The PDK used here is IHP SG13G2 with a modified .lib file: the timing, capacitance and power values were changed, while the .lef, .gds and wire RC files are unchanged. All results below are for the modified .lib, and differ from what the original PDK gives.

## src/rtl/shift_req_stage.sv

```systemverilog
// Operand-feed / result-capture stage around the combinational SHIFT32 barrel shifter.
// Requests queue in a small FIFO; the head drives the shifter, and results return over valid/ready.
module shift_req_stage #(
  parameter int DEPTH = 2,
  parameter int CNT_W = 16
) (
  input  logic             CLK,
  input  logic             RST,
  input  logic             REQ_VALID,
  output logic             REQ_READY,
  input  logic [31:0]      REQ_DATA,
  input  logic [31:0]      REQ_AMT,
  input  logic             REQ_LNR,
  output logic [31:0]      SH_D,
  output logic [31:0]      SH_S,
  output logic             SH_LNR,
  input  logic [31:0]      SH_Y,
  output logic             RSP_VALID,
  input  logic             RSP_READY,
  output logic [31:0]      RSP_DATA,
  output logic             RSP_ZERO,
  output logic [CNT_W-1:0] OP_COUNT
);
  localparam int AW = (DEPTH > 1) ? $clog2(DEPTH) : 1;

  typedef struct packed {
    logic [31:0] data;
    logic [31:0] amt;
    logic        lnr;
  } req_t;

  req_t          mem [DEPTH];
  req_t          head;
  logic [AW-1:0] rd_ptr, wr_ptr;
  logic [AW:0]   count;
  logic          full, push, issue;

  assign full      = (count == (AW+1)'(DEPTH));
  assign REQ_READY = !full;
  assign push      = REQ_VALID && !full;
  assign issue     = (count != '0) && (!RSP_VALID || RSP_READY);

  // Popped slots are cleared, so an empty queue presents zeros to the shifter
  // without any gating between the storage registers and SH_*.
  assign head   = mem[rd_ptr];
  assign SH_D   = head.data;
  assign SH_S   = head.amt;
  assign SH_LNR = head.lnr;

  always_ff @(posedge CLK or posedge RST) begin
    if (RST) begin
      for (int i = 0; i < DEPTH; i++) mem[i] <= '0;
      rd_ptr <= '0;
      wr_ptr <= '0;
      count  <= '0;
    end else begin
      // push and issue together imply 0 < count < DEPTH, so wr_ptr != rd_ptr
      if (push) begin
        mem[wr_ptr] <= {REQ_DATA, REQ_AMT, REQ_LNR};
        wr_ptr      <= wr_ptr + AW'(1);
      end
      if (issue) begin
        mem[rd_ptr] <= '0;
        rd_ptr      <= rd_ptr + AW'(1);
      end
      case ({push, issue})
        2'b10:   count <= count + (AW+1)'(1);
        2'b01:   count <= count - (AW+1)'(1);
        default: count <= count;
      endcase
    end
  end

  always_ff @(posedge CLK or posedge RST) begin
    if (RST) begin
      RSP_VALID <= 1'b0;
      RSP_DATA  <= '0;
      RSP_ZERO  <= 1'b0;
      OP_COUNT  <= '0;
    end else begin
      if (issue) begin
        RSP_DATA  <= SH_Y;
        RSP_ZERO  <= (SH_Y == '0);
        RSP_VALID <= 1'b1;
      end else if (RSP_READY) begin
        RSP_VALID <= 1'b0;
      end
      if (RSP_VALID && RSP_READY) OP_COUNT <= OP_COUNT + CNT_W'(1);
    end
  end

endmodule

```

## config.mk

```make
export PLATFORM = ihp-sg13g2
export DESIGN_NAME = shift_req_stage
export DESIGN_NICKNAME = d
export VERILOG_FILES = /design/src/rtl/shift_req_stage.sv
export SDC_FILE = /design/constraint.sdc
export NUM_CORES = 1
export LEC_CHECK = 0
export ABC_AREA = 1
export BUFFER_PORTS_ARGS = -buffer_cell sg13g2_buf_2
export CORE_AREA = 35 35 254 301
export CTS_BUF_LIST = sg13g2_buf_2
export CTS_CLUSTER_DIAMETER = 100
export CTS_CLUSTER_SIZE = 6
export DETAILED_ROUTE_END_ITERATION = 6
export DIE_AREA = 0 0 289 336
export GPL_ROUTABILITY_DRIVEN = 0
export GPL_TIMING_DRIVEN = 0
export LIB_FILES = /design/modified/sg13g2_stdcell_typ_1p20V_25C.lib
export PLACE_DENSITY = 0.58
export SKIP_CTS_REPAIR_TIMING = 1
export SLEW_MARGIN = 10
export SYNTH_ARGS = -nofsm -noshare
export SYNTH_HDL_FRONTEND = slang
export SYNTH_SLANG_ARGS = --single-unit
export TNS_END_PERCENT = 50
```

## constraint.sdc

```tcl
create_clock -name CLK -period 9.7 [get_ports CLK]
set_clock_uncertainty 0.2 [all_clocks]
set_input_delay 0.485 -clock CLK [delete_from_list [all_inputs] [get_ports CLK]]
set_output_delay 0.485 -clock CLK [all_outputs]
set_load 0.005 [all_outputs]
```

## ihp-sg13g2_excerpts/config.mk

```make
# Excerpt of ihp-sg13g2/config.mk
# The design's config.mk overrides what is set with ?=.
export DONT_USE_CELLS += \
sg13g2_lgcp_1 \
sg13g2_sighold \
sg13g2_slgcp_1 \
sg13g2_dfrbp_2
export IO_PLACER_V ?= Metal2
export IO_PLACER_H ?= Metal3
export MIN_ROUTING_LAYER    ?= Metal2
export MAX_ROUTING_LAYER    ?= Metal5
```

## ihp-sg13g2_excerpts/tech.lef

```lef
# Excerpt of ihp-sg13g2/lef/sg13g2_tech.lef
LAYER Metal1
  TYPE ROUTING ;
  DIRECTION HORIZONTAL ;
  PITCH 0.42 ;
  WIDTH 0.16 ;
END Metal1
LAYER Metal2
  TYPE ROUTING ;
  DIRECTION VERTICAL ;
  PITCH 0.48 ;
  WIDTH 0.20 ;
END Metal2
LAYER Metal3
  TYPE ROUTING ;
  DIRECTION HORIZONTAL ;
  PITCH 0.42 ;
  WIDTH 0.20 ;
END Metal3
LAYER Metal4
  TYPE ROUTING ;
  DIRECTION VERTICAL ;
  PITCH 0.48 ;
  WIDTH 0.20 ;
END Metal4
LAYER Metal5
  TYPE ROUTING ;
  DIRECTION HORIZONTAL ;
  PITCH 0.42 ;
  WIDTH 0.20 ;
END Metal5
# Excerpt of ihp-sg13g2/lef/sg13g2_stdcell.lef
SITE CoreSite
  CLASS CORE ;
  SIZE 0.48 BY 3.78 ;
END CoreSite
```

## ihp-sg13g2_excerpts/setRC.tcl

```tcl
# Excerpt of ihp-sg13g2/setRC.tcl
# Resistance in kohm and capacitance in pF, per um of wire. Final timing uses extracted values instead.
set_layer_rc -layer Metal2 -resistance 2.53519E-03 -capacitance 1.69121E-04
set_layer_rc -layer Metal3 -resistance 1.54329E-03 -capacitance 1.82832E-04
set_layer_rc -layer Metal4 -resistance 6.31424E-04 -capacitance 1.66454E-04
set_layer_rc -layer Metal5 -resistance 6.84051E-04 -capacitance 8.57431E-05
set_wire_rc -signal -resistance 2.07259E-03 -capacitance 1.73072E-04
set_wire_rc -clock -resistance 2.48603E-03 -capacitance 1.44812E-04
```

## ihp-sg13g2_excerpts/modified/cells.lib

```liberty
/* modified .lib: these are not the original PDK's values */
/* An excerpt, not the whole library; the values are the modified ones that the flow read. Cells:
   for some kinds of gate, the type with the most instances after synthesis of the first run. Some
   cells of the worst setup path after synthesis of the first run are included. Some of that path's
   arcs have their delay table, with only the index points near the path's slews and loads. The
   other tables are samples, cut to their first index points. Everything else is left out. */
/* /design/modified/sg13g2_stdcell_typ_1p20V_25C.lib (modified) */
library (sg13g2_stdcell_typ_1p20V_25C) {
  delay_model : table_lookup;
  capacitive_load_unit (1,pf);
  leakage_power_unit : "1pW";
  time_unit : "1ns";
  voltage_unit : "1V";
  nom_voltage : 1.2;
  power_lut_template (POWER_7x7ds1) {
    variable_1 : input_transition_time;
    variable_2 : total_output_net_capacitance;
  }
  lu_table_template (TIMING_DELAY_7x7ds1) {
    variable_1 : input_net_transition;
    variable_2 : total_output_net_capacitance;
  }
  power_lut_template (passive_POWER_7x1ds1) {
    variable_1 : input_transition_time;
  }
  cell (sg13g2_a21oi_1) {
    area : 9.072;
    cell_leakage_power : 87.0025;
    pin (Y) {
      direction : "output";
      function : "!((A1*A2)+B1)";
      timing () {
        related_pin : "A1";
        timing_sense : negative_unate;
        timing_type : combinational;
        cell_rise (TIMING_DELAY_7x7ds1) {
          index_1 ("0.0186, 0.0966");
          index_2 ("0.001, 0.0234, 0.039");
          values ( \
            "0.064267, 0.244823, 0.368168", \
            "0.0995275, 0.289292, 0.413218" \
          );
        }
      }
    }
    pin (A1) {
      direction : "input";
      capacitance : 0.00373726;
    }
    pin (A2) {
      direction : "input";
      capacitance : 0.00378137;
    }
    pin (B1) {
      direction : "input";
      capacitance : 0.00356908;
    }
  }
  cell (sg13g2_buf_2) {
    area : 9.072;
    cell_leakage_power : 101.665;
    pin (X) {
      direction : "output";
      function : "A";
    }
    pin (A) {
      direction : "input";
      capacitance : 0.00358839;
    }
  }
  cell (sg13g2_buf_4) {
    area : 14.5152;
    pin (X) {
      direction : "output";
      function : "A";
      timing () {
        related_pin : "A";
        timing_sense : positive_unate;
        timing_type : combinational;
        cell_rise (TIMING_DELAY_7x7ds1) {
          index_1 ("0.0186, 0.0966, 0.174");
          index_2 ("0.001, 0.0936");
          values ( \
            "0.119049, 0.246073", \
            "0.189104, 0.318115", \
            "0.238676, 0.371841" \
          );
        }
      }
    }
    pin (A) {
      direction : "input";
      capacitance : 0.00507195;
    }
  }
  cell (sg13g2_dfrbpq_1) {
    area : 48.9888;
    cell_leakage_power : 306.31;
    pin (Q) {
      direction : "output";
      function : "IQ";
      timing () {
        related_pin : "CLK";
        timing_sense : non_unate;
        timing_type : rising_edge;
        cell_rise (TIMING_DELAY_7x7ds1) {
          index_1 ("0.0186, 0.0966, 0.174");
          index_2 ("0.001, 0.0234, 0.039");
          values ( \
            "0.190701, 0.270298, 0.323144", \
            "0.236537, 0.316836, 0.369823", \
            "0.267853, 0.348005, 0.400979" \
          );
        }
      }
    }
    pin (CLK) {
      direction : "input";
      capacitance : 0.00321283;
      internal_power () {
        rise_power (passive_POWER_7x1ds1) {
          index_1 ("0.0186, 0.0966, 0.174");
          values ( \
            "0.00872697, 0.0084218, 0.00844265" \
          );
        }
      }
    }
    pin (D) {
      direction : "input";
      capacitance : 0.00164676;
    }
    pin (RESET_B) {
      direction : "input";
      capacitance : 0.00590053;
    }
    ff (IQ,IQN) {
      clear : "RESET_B'";
      clocked_on : "CLK";
      next_state : "D";
    }
  }
  cell (sg13g2_inv_1) {
    area : 5.4432;
    cell_leakage_power : 37.1719;
    pin (Y) {
      direction : "output";
      function : "!(A)";
      internal_power () {
        related_pin : "A";
        rise_power (POWER_7x7ds1) {
          index_1 ("0.0186, 0.0966, 0.174");
          index_2 ("0.001, 0.0234");
          values ( \
            "0.00129061, 0.00165965", \
            "0.00129023, 0.00145422", \
            "0.00144619, 0.00140688" \
          );
        }
      }
    }
    pin (A) {
      direction : "input";
      capacitance : 0.00338359;
    }
  }
  cell (sg13g2_inv_4) {
    area : 10.8864;
    pin (Y) {
      direction : "output";
      function : "!(A)";
      timing () {
        related_pin : "A";
        timing_sense : negative_unate;
        timing_type : combinational;
        cell_fall (TIMING_DELAY_7x7ds1) {
          index_1 ("0.0186, 0.0966");
          index_2 ("0.001, 0.0936, 0.156");
          values ( \
            "0.0201681, 0.0894217, 0.132609", \
            "0.0396556, 0.145919, 0.192902" \
          );
        }
      }
    }
    pin (A) {
      direction : "input";
      capacitance : 0.0132409;
    }
  }
  cell (sg13g2_mux2_1) {
    area : 18.144;
    cell_leakage_power : 165.047;
    pin (X) {
      direction : "output";
      function : "(!S*A0)+(S*A1)";
      timing () {
        related_pin : "A0";
        timing_sense : positive_unate;
        timing_type : combinational;
        cell_rise (TIMING_DELAY_7x7ds1) {
          index_1 ("0.0186, 0.0966");
          index_2 ("0.001, 0.0234");
          values ( \
            "0.131419, 0.248891", \
            "0.190493, 0.30852" \
          );
        }
      }
    }
    pin (A0) {
      direction : "input";
      capacitance : 0.00336447;
    }
    pin (A1) {
      direction : "input";
      capacitance : 0.00349038;
    }
    pin (S) {
      direction : "input";
      capacitance : 0.00611088;
    }
  }
  cell (sg13g2_nand2_1) {
    area : 7.2576;
    cell_leakage_power : 61.7467;
    pin (Y) {
      direction : "output";
      function : "!(A*B)";
      timing () {
        related_pin : "A";
        timing_sense : negative_unate;
        timing_type : combinational;
        cell_rise (TIMING_DELAY_7x7ds1) {
          index_1 ("0.0186, 0.0966, 0.174");
          index_2 ("0.001, 0.0234");
          values ( \
            "0.0254442, 0.0972835", \
            "0.0489503, 0.145055", \
            "0.0606808, 0.182905" \
          );
        }
      }
      internal_power () {
        related_pin : "B";
        rise_power (POWER_7x7ds1) {
          index_1 ("0.0186, 0.0966");
          index_2 ("0.001, 0.0234");
          values ( \
            "0.00230178, 0.00247588", \
            "0.00212177, 0.00231524" \
          );
        }
      }
    }
    pin (A) {
      direction : "input";
      capacitance : 0.00337654;
    }
    pin (B) {
      direction : "input";
      capacitance : 0.0034844;
    }
  }
  cell (sg13g2_nand2b_1) {
    area : 9.072;
    pin (Y) {
      direction : "output";
      function : "!(!A_N*B)";
      timing () {
        related_pin : "A_N";
        timing_sense : positive_unate;
        timing_type : combinational;
        cell_fall (TIMING_DELAY_7x7ds1) {
          index_1 ("0.0186, 0.0966, 0.174");
          index_2 ("0.001, 0.0234, 0.039");
          values ( \
            "0.0701683, 0.177728, 0.249497", \
            "0.106241, 0.214465, 0.286406", \
            "0.128621, 0.237178, 0.309121" \
          );
        }
      }
      timing () {
        related_pin : "B";
        timing_sense : negative_unate;
        timing_type : combinational;
        cell_rise (TIMING_DELAY_7x7ds1) {
          index_1 ("0.0186, 0.0966");
          index_2 ("0.001, 0.0234, 0.039");
          values ( \
            "0.0292955, 0.101346, 0.14998", \
            "0.0586199, 0.149887, 0.199731" \
          );
        }
      }
    }
    pin (A_N) {
      direction : "input";
      capacitance : 0.00262335;
    }
    pin (B) {
      direction : "input";
      capacitance : 0.00353968;
    }
  }
  cell (sg13g2_nand3_1) {
    area : 9.072;
    pin (Y) {
      direction : "output";
      function : "!(A*B*C)";
      timing () {
        related_pin : "B";
        timing_sense : negative_unate;
        timing_type : combinational;
        cell_fall (TIMING_DELAY_7x7ds1) {
          index_1 ("0.0186, 0.0966");
          index_2 ("0.001, 0.0234");
          values ( \
            "0.0597126, 0.21128", \
            "0.088817, 0.249833" \
          );
        }
      }
    }
    pin (A) {
      direction : "input";
      capacitance : 0.00336933;
    }
    pin (B) {
      direction : "input";
      capacitance : 0.0035211;
    }
    pin (C) {
      direction : "input";
      capacitance : 0.00348563;
    }
  }
  cell (sg13g2_nor4_1) {
    area : 10.8864;
    cell_leakage_power : 45.8904;
    pin (Y) {
      direction : "output";
      function : "!(A+B+C+D)";
      timing () {
        related_pin : "A";
        timing_sense : negative_unate;
        timing_type : combinational;
        cell_rise (TIMING_DELAY_7x7ds1) {
          index_1 ("0.0186, 0.0966");
          index_2 ("0.001, 0.0234");
          values ( \
            "0.216677, 0.715466", \
            "0.263971, 0.764219" \
          );
        }
      }
    }
    pin (A) {
      direction : "input";
      capacitance : 0.0037633;
    }
    pin (B) {
      direction : "input";
      capacitance : 0.00378378;
    }
    pin (C) {
      direction : "input";
      capacitance : 0.00374514;
    }
    pin (D) {
      direction : "input";
      capacitance : 0.00356906;
    }
  }
  cell (sg13g2_o21ai_1) {
    area : 9.072;
    cell_leakage_power : 55.7216;
    pin (Y) {
      direction : "output";
      function : "!((A1+A2)*B1)";
      timing () {
        related_pin : "A1";
        timing_sense : negative_unate;
        timing_type : combinational;
        cell_rise (TIMING_DELAY_7x7ds1) {
          index_1 ("0.0186, 0.0966, 0.174");
          index_2 ("0.001, 0.0234, 0.039");
          values ( \
            "0.111625, 0.373457, 0.552743", \
            "0.159232, 0.427573, 0.607332", \
            "0.190186, 0.473888, 0.654304" \
          );
        }
      }
    }
    pin (A1) {
      direction : "input";
      capacitance : 0.0043493;
    }
    pin (A2) {
      direction : "input";
      capacitance : 0.00430937;
    }
    pin (B1) {
      direction : "input";
      capacitance : 0.00414042;
    }
  }
  cell (sg13g2_or2_1) {
    area : 9.072;
    cell_leakage_power : 57.4475;
    pin (X) {
      direction : "output";
      function : "(A+B)";
      timing () {
        related_pin : "A";
        timing_sense : positive_unate;
        timing_type : combinational;
        cell_rise (TIMING_DELAY_7x7ds1) {
          index_1 ("0.0186, 0.0966, 0.174");
          index_2 ("0.001, 0.0234, 0.039");
          values ( \
            "0.0715857, 0.155373, 0.210533", \
            "0.118784, 0.203236, 0.258463", \
            "0.149221, 0.234777, 0.289952" \
          );
        }
      }
    }
    pin (A) {
      direction : "input";
      capacitance : 0.00308594;
    }
    pin (B) {
      direction : "input";
      capacitance : 0.0028714;
    }
  }
  cell (sg13g2_xnor2_1) {
    area : 14.5152;
    cell_leakage_power : 157.761;
    pin (Y) {
      direction : "output";
      function : "!(A^B)";
      timing () {
        related_pin : "A";
        timing_sense : non_unate;
        timing_type : combinational;
        cell_rise (TIMING_DELAY_7x7ds1) {
          index_1 ("0.0186, 0.0966");
          index_2 ("0.001, 0.0234");
          values ( \
            "0.0576599, 0.1976", \
            "0.0868541, 0.231698" \
          );
        }
      }
    }
    pin (A) {
      direction : "input";
      capacitance : 0.00573423;
    }
    pin (B) {
      direction : "input";
      capacitance : 0.00519008;
    }
  }
}
```

The following results are with the modified .lib, not the original.
# Word-level counts from Yosys, hierarchy flattened
# Index checks and enable logic that the tools add are counted.
[classes]
n_addsub = 5
n_lt_le_gt_ge = 4
eq_ne = 3
n_mux = 13
bitwise = 4
n_reduce_logical = 12
[op_table]
columns = ["op", "count"]
rows = [
  ["65-bit two-way mux", 5],
  ["130-bit two-way mux", 2],
  ["130-bit AND", 1],
  ["130-bit bitwise mux", 1],
  ["65-bit demux with 1-bit select", 2],
  ["130-bit NOT", 1],
  ["32-bit zero test", 1],
  ["16-bit by 1-bit adder with 16-bit output (second input constant)", 1],
  ["2-bit nonzero test", 3],
  ["1-bit logical AND", 5],
  ["2-bit equality test (second input constant)", 2],
  ["2-bit >= comparator (second input constant)", 2],
  ["2-bit by 1-bit less-than comparator with 1-bit output (second input constant)", 2],
  ["1-bit NOT with 2-bit output", 2],
  ["2-bit case mux with 2 select lines", 1],
  ["1-bit adder (second input constant)", 2],
  ["2-bit by 1-bit adder with 2-bit output (second input constant)", 1],
  ["2-bit by 1-bit equality test with 1-bit output (second input constant)", 1],
  ["1-bit zero test", 2],
  ["1-bit two-way mux", 2],
  ["2-bit by 1-bit subtractor with 2-bit output (second input constant)", 1],
  ["1-bit logical OR", 1],
]
[totals]
regBits = 184
out_inout_bits = 116
elab_cells = 54

# Depth between registers and ports, before layout
# Gate-level depths: netlist of the first run.
[logic_depth]
ltp_word = 9
ltp_mapped = 12
ltp_nobuf = 12

# Worst setup path before layout of the first run
# OpenSTA, ideal clock, no wires.
[synth_timing]
path_kind = "input-to-reg"
startpoint = "input port RSP_READY"
endpoint = "register mem[78] in the netlist's numbering"
setup_time_ns = 0.146
t_arrival_ns = 1.547
required_ns = 9.354
path_slack_ns = 7.807
stages = 9
path_cell_list = "nand2b_1 > nand2_1 > buf_8 > inv_4 > nand2b_1 > buf_4 > buf_8 > nand3_1 > inv_1"
[synth_between]
elab_chain_len = 3
[synth_lines]
columns = ["item", "line_no", "source"]
rows = [
  ["start: declaration", "19", "input logic RSP_READY,"],
  ["1-bit logical OR", "41", "assign issue = (count != '0) && (!RSP_VALID || RSP_READY);"],
  ["1-bit logical AND", "41", ""],
  ["130-bit two-way mux", "62", "if (issue) begin"],
  ["end signal: indexed assignment", "59", "mem[wr_ptr] <= {REQ_DATA, REQ_AMT, REQ_LNR};"],
  ["end: declaration", "32", "req_t mem [DEPTH];"],
]
# Every way passes these cells.
# A chain may end at the register's enable or synchronous reset.

# Worst setup path in the final report of the first run
[layout_timing]
startpoint = "register rd_ptr"
endpoint = "output port SH_D[8]"
[layout_between]
elab_chain_len = 4
[layout_lines]
columns = ["item", "line_no", "source"]
rows = [
  ["start: declaration", "34", "logic [AW-1:0] rd_ptr, wr_ptr;"],
  ["start signal: assignment", "64", "rd_ptr <= rd_ptr + AW'(1);"],
  ["1-bit NOT with 2-bit output (implied by the code)", "45", "assign head = mem[rd_ptr];"],
  ["65-bit two-way mux (implied by the code) (3 in a row)", "45", ""],
  ["end: declaration", "14", "output logic [31:0] SH_D,"],
]
# Every way passes these cells. The select of a mux whose other input is x is not followed.

# Use of the excerpt's cells after synthesis of the first run
[synth_cell_usage]
columns = ["lib_cell", "count", "total_area_um2"]
rows = [
  ["nand2_1", 371, 2692.6],
  ["inv_1", 307, 1671.1],
  ["dfrbpq_1", 184, 9013.9],
  ["o21ai_1", 160, 1451.5],
  ["nand3_1", 71, 644.1],
  ["buf_2", 27, 244.9],
  ["xnor2_1", 18, 261.3],
  ["mux2_1", 4, 72.6],
  ["buf_4", 4, 58.1],
  ["inv_4", 3, 32.7],
  ["nand2b_1", 3, 27.2],
  ["nor4_1", 1, 10.9],
  ["a21oi_1", 1, 9.1],
  ["or2_1", 1, 9.1],
  ["types not in the excerpt (8)", 58, 874.5],
  ["total", 1213, 17073.5],
]

# Worst setup path after synthesis of the first run, arc by arc
# OpenSTA, ideal clock, no wires.
[synth_path_start]
path_kind = "input-to-reg"
input_arrival_ns = 0.4850
[synth_arcs]
columns = ["lib_cell", "pins", "edges", "input_transition_ns", "fanout", "output_load_pF", "arc_delay_ns", "out_arrival_ns"]
rows = [
  ["nand2b_1", "A_N to Y", "fall to fall", 0.0000, 2, 0.0067, 0.0888, 0.5738],
  ["nand2_1", "A to Y", "fall to rise", 0.0661, 1, 0.0119, 0.0820, 0.6558],
  ["buf_8", "A to X", "rise to rise", 0.0735, 10, 0.0488, 0.1704, 0.8261],
  ["inv_4", "A to Y", "rise to fall", 0.0666, 5, 0.0175, 0.0486, 0.8747],
  ["nand2b_1", "B to Y", "fall to rise", 0.0341, 2, 0.0089, 0.0620, 0.9367],
  ["buf_4", "A to X", "rise to rise", 0.0593, 10, 0.0779, 0.2619, 1.1986],
  ["buf_8", "A to X", "rise to rise", 0.1555, 10, 0.0364, 0.2130, 1.4116],
  ["nand3_1", "B to Y", "rise to fall", 0.0630, 1, 0.0033, 0.0926, 1.5042],
  ["inv_1", "A to Y", "fall to rise", 0.0666, 1, 0.0016, 0.0430, 1.5472],
]
[synth_path_end]
t_arrival_ns = 1.5472
required_ns = 9.3544
path_slack_ns = 7.8072

The following results are with the modified .lib, not the original.
==> results.cfg, run 1 <==
[worst_setup_path]
critPathMaxFanout = 8
crit_path_end_kind = output port
cp.required_ps = 9020
crit_arrival_ps = 3500
crit_type = register to output port
critPathLaunchType = register

[route]
drc_errors = 0
vias_per_cell = 5.27
drt-initial-drc-count = 398
drt-total-wl_um = 48900
vias = 8847
drt_pass1_iterations = 4
avgRoutedWirePerCell_um = 29.1
drtAntennaViolNets = 0
wl_metal3_um = 21100
drt-metal2-wl_um = 26300
wl_metal4_um = 1530

[logic_synthesis]
synth_mux_area_share_pct = 0.425
yosysWarningCount = 1
syn_area_um2 = 17100
avgSynthCellArea_um2 = 14.1
yosysTopAreaCell = dfrbpq_1
synthSimpleGateAreaFrac_pct = 21.0
synth_comb_area_leader = simple AND/OR/NAND/NOR gates
synth.distinct_cells = 22
yosys-top-cells-area = dfrbpq_1 53%, nand2_1 16%, inv_1 9.8%
synth_compound_area_share_pct = 8.55
ys_seq_area_share_pct = 52.8
synth-seq-cells = 184
syn_inst = 1213
synthesis.nets = 1314
yosys.area_share.xor_xnor_pct = 1.62
yosysTopAreaCellShare_pct = 52.8

[global_route]
grt_pass1_wl_um = 69000
grt_overflow = 0
antenna_found_initial = 0
track_usage_pct = 6.38
grt_pass1_vias = 8786
grt_max_degree = 17

[clock_tree]
clk_pin_slew_ps = 150
clockBufferDepth = 3
clock_sinks = 184
numCtsBuffers = 49
htree_levels = 5
clk_latency_ps = 950
cts-root-buf = buf_2
cts_tree = done

[timing]
finalSetupViolCount = 0
layout_min_cycle_time_ps = 4180
layout_setup_ws_ps = 5520
finalHoldViolations = 0
slew_headroom_pct = 64.6
max_freq_ghz = 0.239
tns_ps = 0
fanout_violations = 1
period_share_pct = 43.1
drv_slew = 0
worst_pin_slew_ps = 889
rsz0062_at_grt = no

[placement]
io_buffers = 216
hpwl_um = 38200
pre_cts_slack_ps = 5750
dp.cells = 1522
placed_cell_area_um2 = 19700

[flow_run]
maxCapViolCount = 0

[die]
taps = 0
start_util_pct = 29.9
die_area_um2 = 97100
rows = 69
io_pins = 217
die_h_um = 336
core_region_area_um2 = 57100
die_x_um = 289

[final_layout]
nFillCells = 3753
syn2layout_area_growth_pct = 27.8
drive_above_1_share_pct = 19.7
num-nets-final = 1773
antenna_cells = 0
fin_area_um2 = 21800
fin_cells = 1678

[power]
sw_frac_of_total_pct = 39.0
leakagePower_nw = 2020
clkPwrFrac_pct = 10.3
p_int_mw = 1.68
comb_power_share_pct = 43.8
power_frac_seq_pct = 45.9
p_switching_mw = 1.08
powerDensity_nw_per_um2 = 127
ir_worst_vdd_mv = 1.72

[min_path]
hold_class = register to register

[status]
status = finished with violations
violations = fanout limit
## synth_stat cells, drive strengths merged
library cell and count:
xor2 1, nand2b 3, nand4 13, buf 65, mux2 4, nand3 71
nor4 1, inv 314, o21ai 160, or2 1, dfrbpq 184, a21oi 1
xnor2 18, nand2 376, nor2 1
## path summary, 6_finish.rpt
path / from / end / slack (ps) / cells past startpoint
max: rd_ptr / SH_D[8] / 5520 / 7
min: OP_COUNT[15] / OP_COUNT[15] / 170 / 1
max reg2reg: count[1] / mem[96] / 6150 / 13
min reg2reg: OP_COUNT[15] / OP_COUNT[15] / 170 / 1
max in group asynchronous: RST / RSP_DATA[3] / 7200 / 7
min in group asynchronous: RST / mem[7] / 470 / 4
## cell families (layout without fill, tap and decap cells)
group	Yosys count	in the layout
AO/OA/AOI/OAI	161	161
XOR/XNOR	19	19
buffers and inverters	379	844
flip-flops	184	184
multiplexers	4	4
AND/OR/NAND/NOR	466	466
## registers in the layout, summed over array words and instances, names as in the netlist
name / flops
mem: 130
RSP_DATA: 32
OP_COUNT: 16
count: 2
RSP_VALID: 1
RSP_ZERO: 1
rd_ptr: 1
wr_ptr: 1
## cell usage in the layout (no fill, tap or decap), drive strengths merged
master       synthesis  layout
xnor2               18      18
dfrbpq             184     184
o21ai              160     160
or2                  1       1
nand3               71      71
nor2                 1       1
xor2                 1       1
buf                 65     423
mux2                 4       4
nand2b               3       3
dlygate4sd3          0      99
nand2              376     376
a21oi                1       1
inv                314     322
nand4               13      13
nor4                 1       1
## stage by stage
step	total power [mW]	utilization [%]	hold WS [ps]
finish	2.77	38.2	170
global route	3.00	38.2	144
CTS	2.79	35.4	-470
detailed placement	2.51	34.5	138
global placement	2.44	33.3	132
floorplan	2.01	-	124
## cell type report
| type | count | area (um2) | area share, % |
|---|---|---|---|
| plain buffers | 65 | 931 | 4.27 |
| inverters | 314 | 1730 | 7.94 |
| repair buffers | 408 | 4250 | 19.5 |
| clock inverters | 8 | 43.5 | 0.200 |
| multi-input cells | 650 | 5400 | 24.7 |
| flip-flops and latches | 184 | 9010 | 41.3 |
| clock buffers | 49 | 445 | 2.04 |
## layer usage
metal   part of all wire (%)  track usage (%)  vias up
Metal5                     0                0        -
Metal4                   3.1            0.166        0
Metal1                     -                -     4664
Metal2                    54             15.9     4013
Metal3                    43             10.1      170
## worst max-delay path, stage by stage, from the launching register on
cell	delay [ps]
dfrbpq_1	270
buf_2	210
buf_2	260
buf_1	440
buf_2	350
buf_1	430
o21ai_1	350
buf_2	250
## power groups by stage
stage / sequential, mW / clock, mW / combinational (mW)
2_1_floorplan: 1.29 / 0 / 0.716
3_3_place_gp: 1.31 / 0 / 1.13
3_5_place_dp: 1.30 / 0 / 1.22
4_1_cts: 1.27 / 0.298 / 1.22
5_1_grt: 1.29 / 0.331 / 1.37
6_report: 1.27 / 0.286 / 1.21
Note: power is estimated with default switching activity, not from simulation.
==> run 2, diff against run 1 <==
==> constraint.sdc (replaced) <==
create_clock -name CLK -period 4 [get_ports CLK]
set_clock_uncertainty 0.2 [all_clocks]
set_input_delay 0.2 -clock CLK [delete_from_list [all_inputs] [get_ports CLK]]
set_output_delay 0.2 -clock CLK [all_outputs]
set_load 0.005 [all_outputs]
The following results are with the modified .lib, not the original.
==> run 2 against run 1 <==
The flow still finishes with violations (fanout limit). Routed wire length is 3.2% higher. Sequential share of layout area is 2.7 points lower. Via count grew 5.2%. Critical path type is now primary input to register. Critical endpoint is now mem[59]. Largest cell class unchanged.
==> results.cfg, run 2 (same netlist as run 1, synthesis figures left out) <==
[route]
drt_pass1_iterations = 5
drt-initial-drc-count = 526
drc_errors = 0
vias_per_cell = 5.25
vias = 9306
drt-total-wl_um = 50500
avgRoutedWirePerCell_um = 28.5
drtAntennaViolNets = 0

[global_route]
track_usage_pct = 6.36
grt_overflow = 0
grt_pass1_vias = 8736
grt_pass1_wl_um = 68700
grt_max_degree = 17
antenna_found_initial = 0

[timing]
rsz0062_at_grt = no
finalHoldViolations = 0
max_freq_ghz = 0.279
period_share_pct = 89.6
slew_headroom_pct = 64.6
tns_ps = 0
finalSetupViolCount = 0
drv_slew = 0
layout_min_cycle_time_ps = 3580
fanout_violations = 1
worst_pin_slew_ps = 886

[final_layout]
largest-register = mem
drive_above_1_share_pct = 19.0
largest_reg_flops = 130
most-common-layout-cells = 371 x nand2_1, 314 x inv_1, 298 x buf_2
nFillCells = 3612
antenna_cells = 0
num-nets-final = 1866
postLayoutCoreUtil_pct = 40.8
top_regs = mem x130, RSP_DATA x32, OP_COUNT x16
layout_commonest_cell = nand2_1
syn2layout_area_growth_pct = 36.6

[die]
core_region_area_um2 = 57100
io_pins = 217
taps = 0
start_util_pct = 29.9
die_h_um = 336
die_area_um2 = 97100
rows = 69
die_x_um = 289

[worst_setup_path]
critPathLaunchType = primary input
critPathMaxFanout = 8
r2r-end = mem[95]
reg2regPathDepth = 13
rrSetupSlack_ps = 520
crit_arrival_ps = 4190
cp.required_ps = 4610
crit_type = primary input to register
r2r-start = count[1]
crit_path_end_kind = register

[status]
status = finished with violations
violations = fanout limit

[power]
powerDensity_nw_per_um2 = 291
clkPwrFrac_pct = 10.4
p_int_mw = 4.12
p_switching_mw = 2.66
leakagePower_nw = 1960
comb_power_share_pct = 44.2
power_frac_seq_pct = 45.4
power_mw = 6.78
sw_frac_of_total_pct = 39.2
ir_worst_vdd_mv = 4.27

[min_path]
hold_class = primary input to register
holdPathEnd = mem[74]
min_from = REQ_AMT[8]
worstHoldPathCells = 6

[placement]
hpwl_um = 38000
io_buffers = 216

[clock_tree]
clockBufferDepth = 3
clock_sinks = 184
htree_levels = 5
clk_pin_slew_ps = 140
cts-root-buf = buf_2
cts_tree = done
numCtsBuffers = 49
clk_latency_ps = 950

[flow_run]
maxCapViolCount = 0
run 2: changes by cell type in the layout (fill, tap and decap cells not counted):
cell	delta
dlygate4sd3_1	+90
buf_2	+6
inv_1	-1
buf_1	-3
inv_2	+1
run 2: per-layer routing:
metal   GRT usage, %  part of all wire [%]  wire length (um)
Metal2          15.6                    54             27200
Metal4         0.171                   3.2              1640
Metal3          10.2                    43             21600
Metal5             0                     0                 0
run 2: how the worst max path moves through the flow:
stage	startpoint	end	slack [ps]	cells after the start
finish	REQ_VALID	mem[59]	420	15
detailed placement	RSP_READY	mem[95]	400	13
global route	rd_ptr	SH_D[21]	20	7
floorplan	RST	OP_COUNT[0]	1000	1
global placement	RST	OP_COUNT[11]	-190	2
CTS	rd_ptr	SH_D[10]	-130	7
run 2: critical path: stages:
cell and delay, ps:
dlygate4sd3_1 640, buf_2 170, dlygate4sd3_1 660, nand2_2 90, inv_2 70, nand2_1 60
buf_4 210, buf_16 170, buf_1 710, buf_8 410, buf_1 380, nand2_1 130
o21ai_1 110, nand2_1 120, inv_1 60
run 2: metrics by stage:
stage          cell area (um2)  std cells  setup slack (ps)  hold WS [ps]
3_5_place_dp             19700       1525               395           132
2_1_floorplan            17100       1213               997           124
5_1_grt                  23300       1771              21.7         -38.7
6_report                 23300       1771               416           110
3_3_place_gp             19000       1429              -194           132
4_1_cts                  20200       1582              -128          -747
run 2: cell type report:
class                   instances  area, um2  area share [%]
clock buffers                  49        445            1.91
plain buffers                  65        931            3.99
inverters                     314       1730            7.44
repair buffers                501       5750            24.7
flip-flops and latches        184       9010            38.7
multi-input cells             650       5400            23.1
clock inverters                 8       43.5           0.187
run 2: power by group through the flow:
stage / logic (mW) / registers [mW] / clock network, mW
floorplan: 1.74 / 3.11 / 0
global placement: 2.74 / 3.15 / 0
detailed placement: 2.95 / 3.14 / 0
CTS: 2.96 / 3.08 / 0.722
global route: 3.39 / 3.13 / 0.804
finish: 3.00 / 3.08 / 0.703
==> run 3, diff against run 2 <==
--- a/config.mk
+++ b/config.mk
@@ -16,6 +16,7 @@
 export GPL_ROUTABILITY_DRIVEN = 0
 export GPL_TIMING_DRIVEN = 0
 export LIB_FILES = /design/modified/sg13g2_stdcell_typ_1p20V_25C.lib
+export MAX_ROUTING_LAYER = Metal4
 export PLACE_DENSITY = 0.58
 export SKIP_CTS_REPAIR_TIMING = 1
 export SLEW_MARGIN = 10
The following results are with the modified .lib, not the original.
==> run 3 against run 2 <==
Power grew 0.22%. Critical endpoint unchanged. Die area did not move. Count of clock-buffer cells in the layout stayed put. Critical path depth stayed put. Highest routed layer unchanged. The run still ends with fanout limit unresolved. Via count fell by 0.21%. Hold slack got worse by 3.1 ps. Final cell count unchanged. Sequential share of layout area is the same. Sequential power about the same. Routed wire length grew 0.15%. Flip-flop and latch count did not move.
==> results.cfg, run 3 (same netlist as run 1, synthesis figures left out) <==
[status]
status = finished with violations
violations = fanout limit

[final_layout]
top_regs = mem x130, RSP_DATA x32, OP_COUNT x16
layout_commonest_cell = nand2_1
drive_above_1_share_pct = 19.0
syn2layout_area_growth_pct = 36.6
num-nets-final = 1866
fin_cells = 1771
largest_reg_flops = 130
antenna_cells = 0
largest-register = mem
most-common-layout-cells = 371 x nand2_1, 314 x inv_1, 298 x buf_2

[timing]
worst_pin_slew_ps = 911
max_freq_ghz = 0.277
finalHoldViolations = 0
slew_headroom_pct = 63.7
fanout_violations = 1
drv_slew = 0
layout_min_cycle_time_ps = 3610
rsz0062_at_grt = no
hold_slack_ps = 107
finalSetupViolCount = 0
period_share_pct = 90.2

[die]
start_util_pct = 29.9
io_pins = 217
core_region_area_um2 = 57100
rows = 69
die_area_um2 = 97100
die_h_um = 336
taps = 0
die_x_um = 289

[worst_setup_path]
path_delay_family = buffers and inverters
cpMostUsedCell = nand2_1
r2r-start = count[1]
reg2regPathDepth = 13
cp.required_ps = 4600
crit_type = primary input to register
max_stage_delay_ps = 720
critPathLaunchType = primary input
path_buf_inv = 10
crit_arrival_ps = 4210
critPathMaxFanout = 8
rrSetupSlack_ps = 430
crit_path_end_kind = register
slowest_stage = buf_1
r2r-end = mem[95]
worstPathCellList = dlygate4sd3_1 -> buf_2 -> dlygate4sd3_1 -> nand2_2 -> inv_2 -> nand2_1 -> buf_4 -> buf_16 -> buf_1 -> buf_8 -> buf_1 -> nand2_1 -> o21ai_1 -> nand2_1 -> inv_1

[flow_run]
maxCapViolCount = 0

[power]
ir_worst_vdd_mv = 4.27
p_int_mw = 4.12
sw_frac_of_total_pct = 39.3
clkPwrFrac_pct = 10.4
power_frac_seq_pct = 45.3
leakagePower_nw = 1960
comb_power_share_pct = 44.2
p_switching_mw = 2.67
powerDensity_nw_per_um2 = 291

[placement]
io_buffers = 216
dp.cells = 1525
hpwl_um = 38000

[clock_tree]
clk_latency_ps = 940
numCtsBuffers = 49
clock_sinks = 184
cts_tree = done
htree_levels = 5
cts-root-buf = buf_2
clockBufferDepth = 3
clk_pin_slew_ps = 140

[route]
vias_per_cell = 5.24
drt-total-wl_um = 50500
avgRoutedWirePerCell_um = 28.5
drc_errors = 0
drt-initial-drc-count = 463
drt_pass1_iterations = 6
vias = 9286
drtAntennaViolNets = 0

[global_route]
grt_overflow = 0
track_usage_pct = 8.80
grt_max_degree = 17
grt_pass1_vias = 8858
grt_pass1_wl_um = 68800
antenna_found_initial = 0

[min_path]
worstHoldPathCells = 5
holdPathEnd = RSP_ZERO
hold_class = primary input to register
min_from = SH_Y[28]
[run 3: stage by stage]
stage	util, %	area (um2)	total power [mW]	setup WS, ps	TNS [ps]
4_1_cts	35.4	20200	6.76	-128	-582
6_report	40.8	23300	6.79	392	0
2_1_floorplan	-	17100	4.85	997	0
5_1_grt	40.8	23300	7.32	26.8	0
3_3_place_gp	33.3	19000	5.89	-194	-20690
3_5_place_dp	34.6	19700	6.08	395	0
[run 3: area by class of cell]
class                      count  area (um2)
fill                        3614       33800
sequential                   184        9010
multi-input combinational    650        5400
clock buffer                  49         445
clock inverter                 8        43.5
timing repair buffer         501        5750
inverter                     314        1730
buffer                        65         931
[run 3: layer usage]
layer	part of all wire [%]	track usage (%)	routed length, um	vias to the layer above
Metal4	3.5	0.171	1750	0
Metal5	0	-	0	-
Metal3	43	10.2	21500	220
Metal1	-	-	-	4834
Metal2	54	15.6	27300	4232
[run 3: worst register-to-register path: cells and delay by family, from the launching register on]
family,cells,stage delay (ps)
DFF,1,300
buffers and inverters,9,2500
and+or+nand+nor,4,440
[run 3: worst max-delay path by stage]
stage                   start      endpoint  cells after the start
CTS                    rd_ptr      SH_D[10]                      7
floorplan                 RST   OP_COUNT[0]                      1
global placement          RST  OP_COUNT[11]                      2
global route           rd_ptr      SH_D[21]                      7
finish              REQ_VALID       mem[59]                     15
detailed placement  RSP_READY       mem[95]                     13
[run 3: power groups by stage]
stage / combinational [mW] / clock [mW] / sequential [mW]
2_1_floorplan: 1.74 / 0 / 3.11
3_3_place_gp: 2.74 / 0 / 3.15
3_5_place_dp: 2.95 / 0 / 3.14
4_1_cts: 2.96 / 0.722 / 3.08
5_1_grt: 3.39 / 0.805 / 3.13
6_report: 3.00 / 0.709 / 3.08
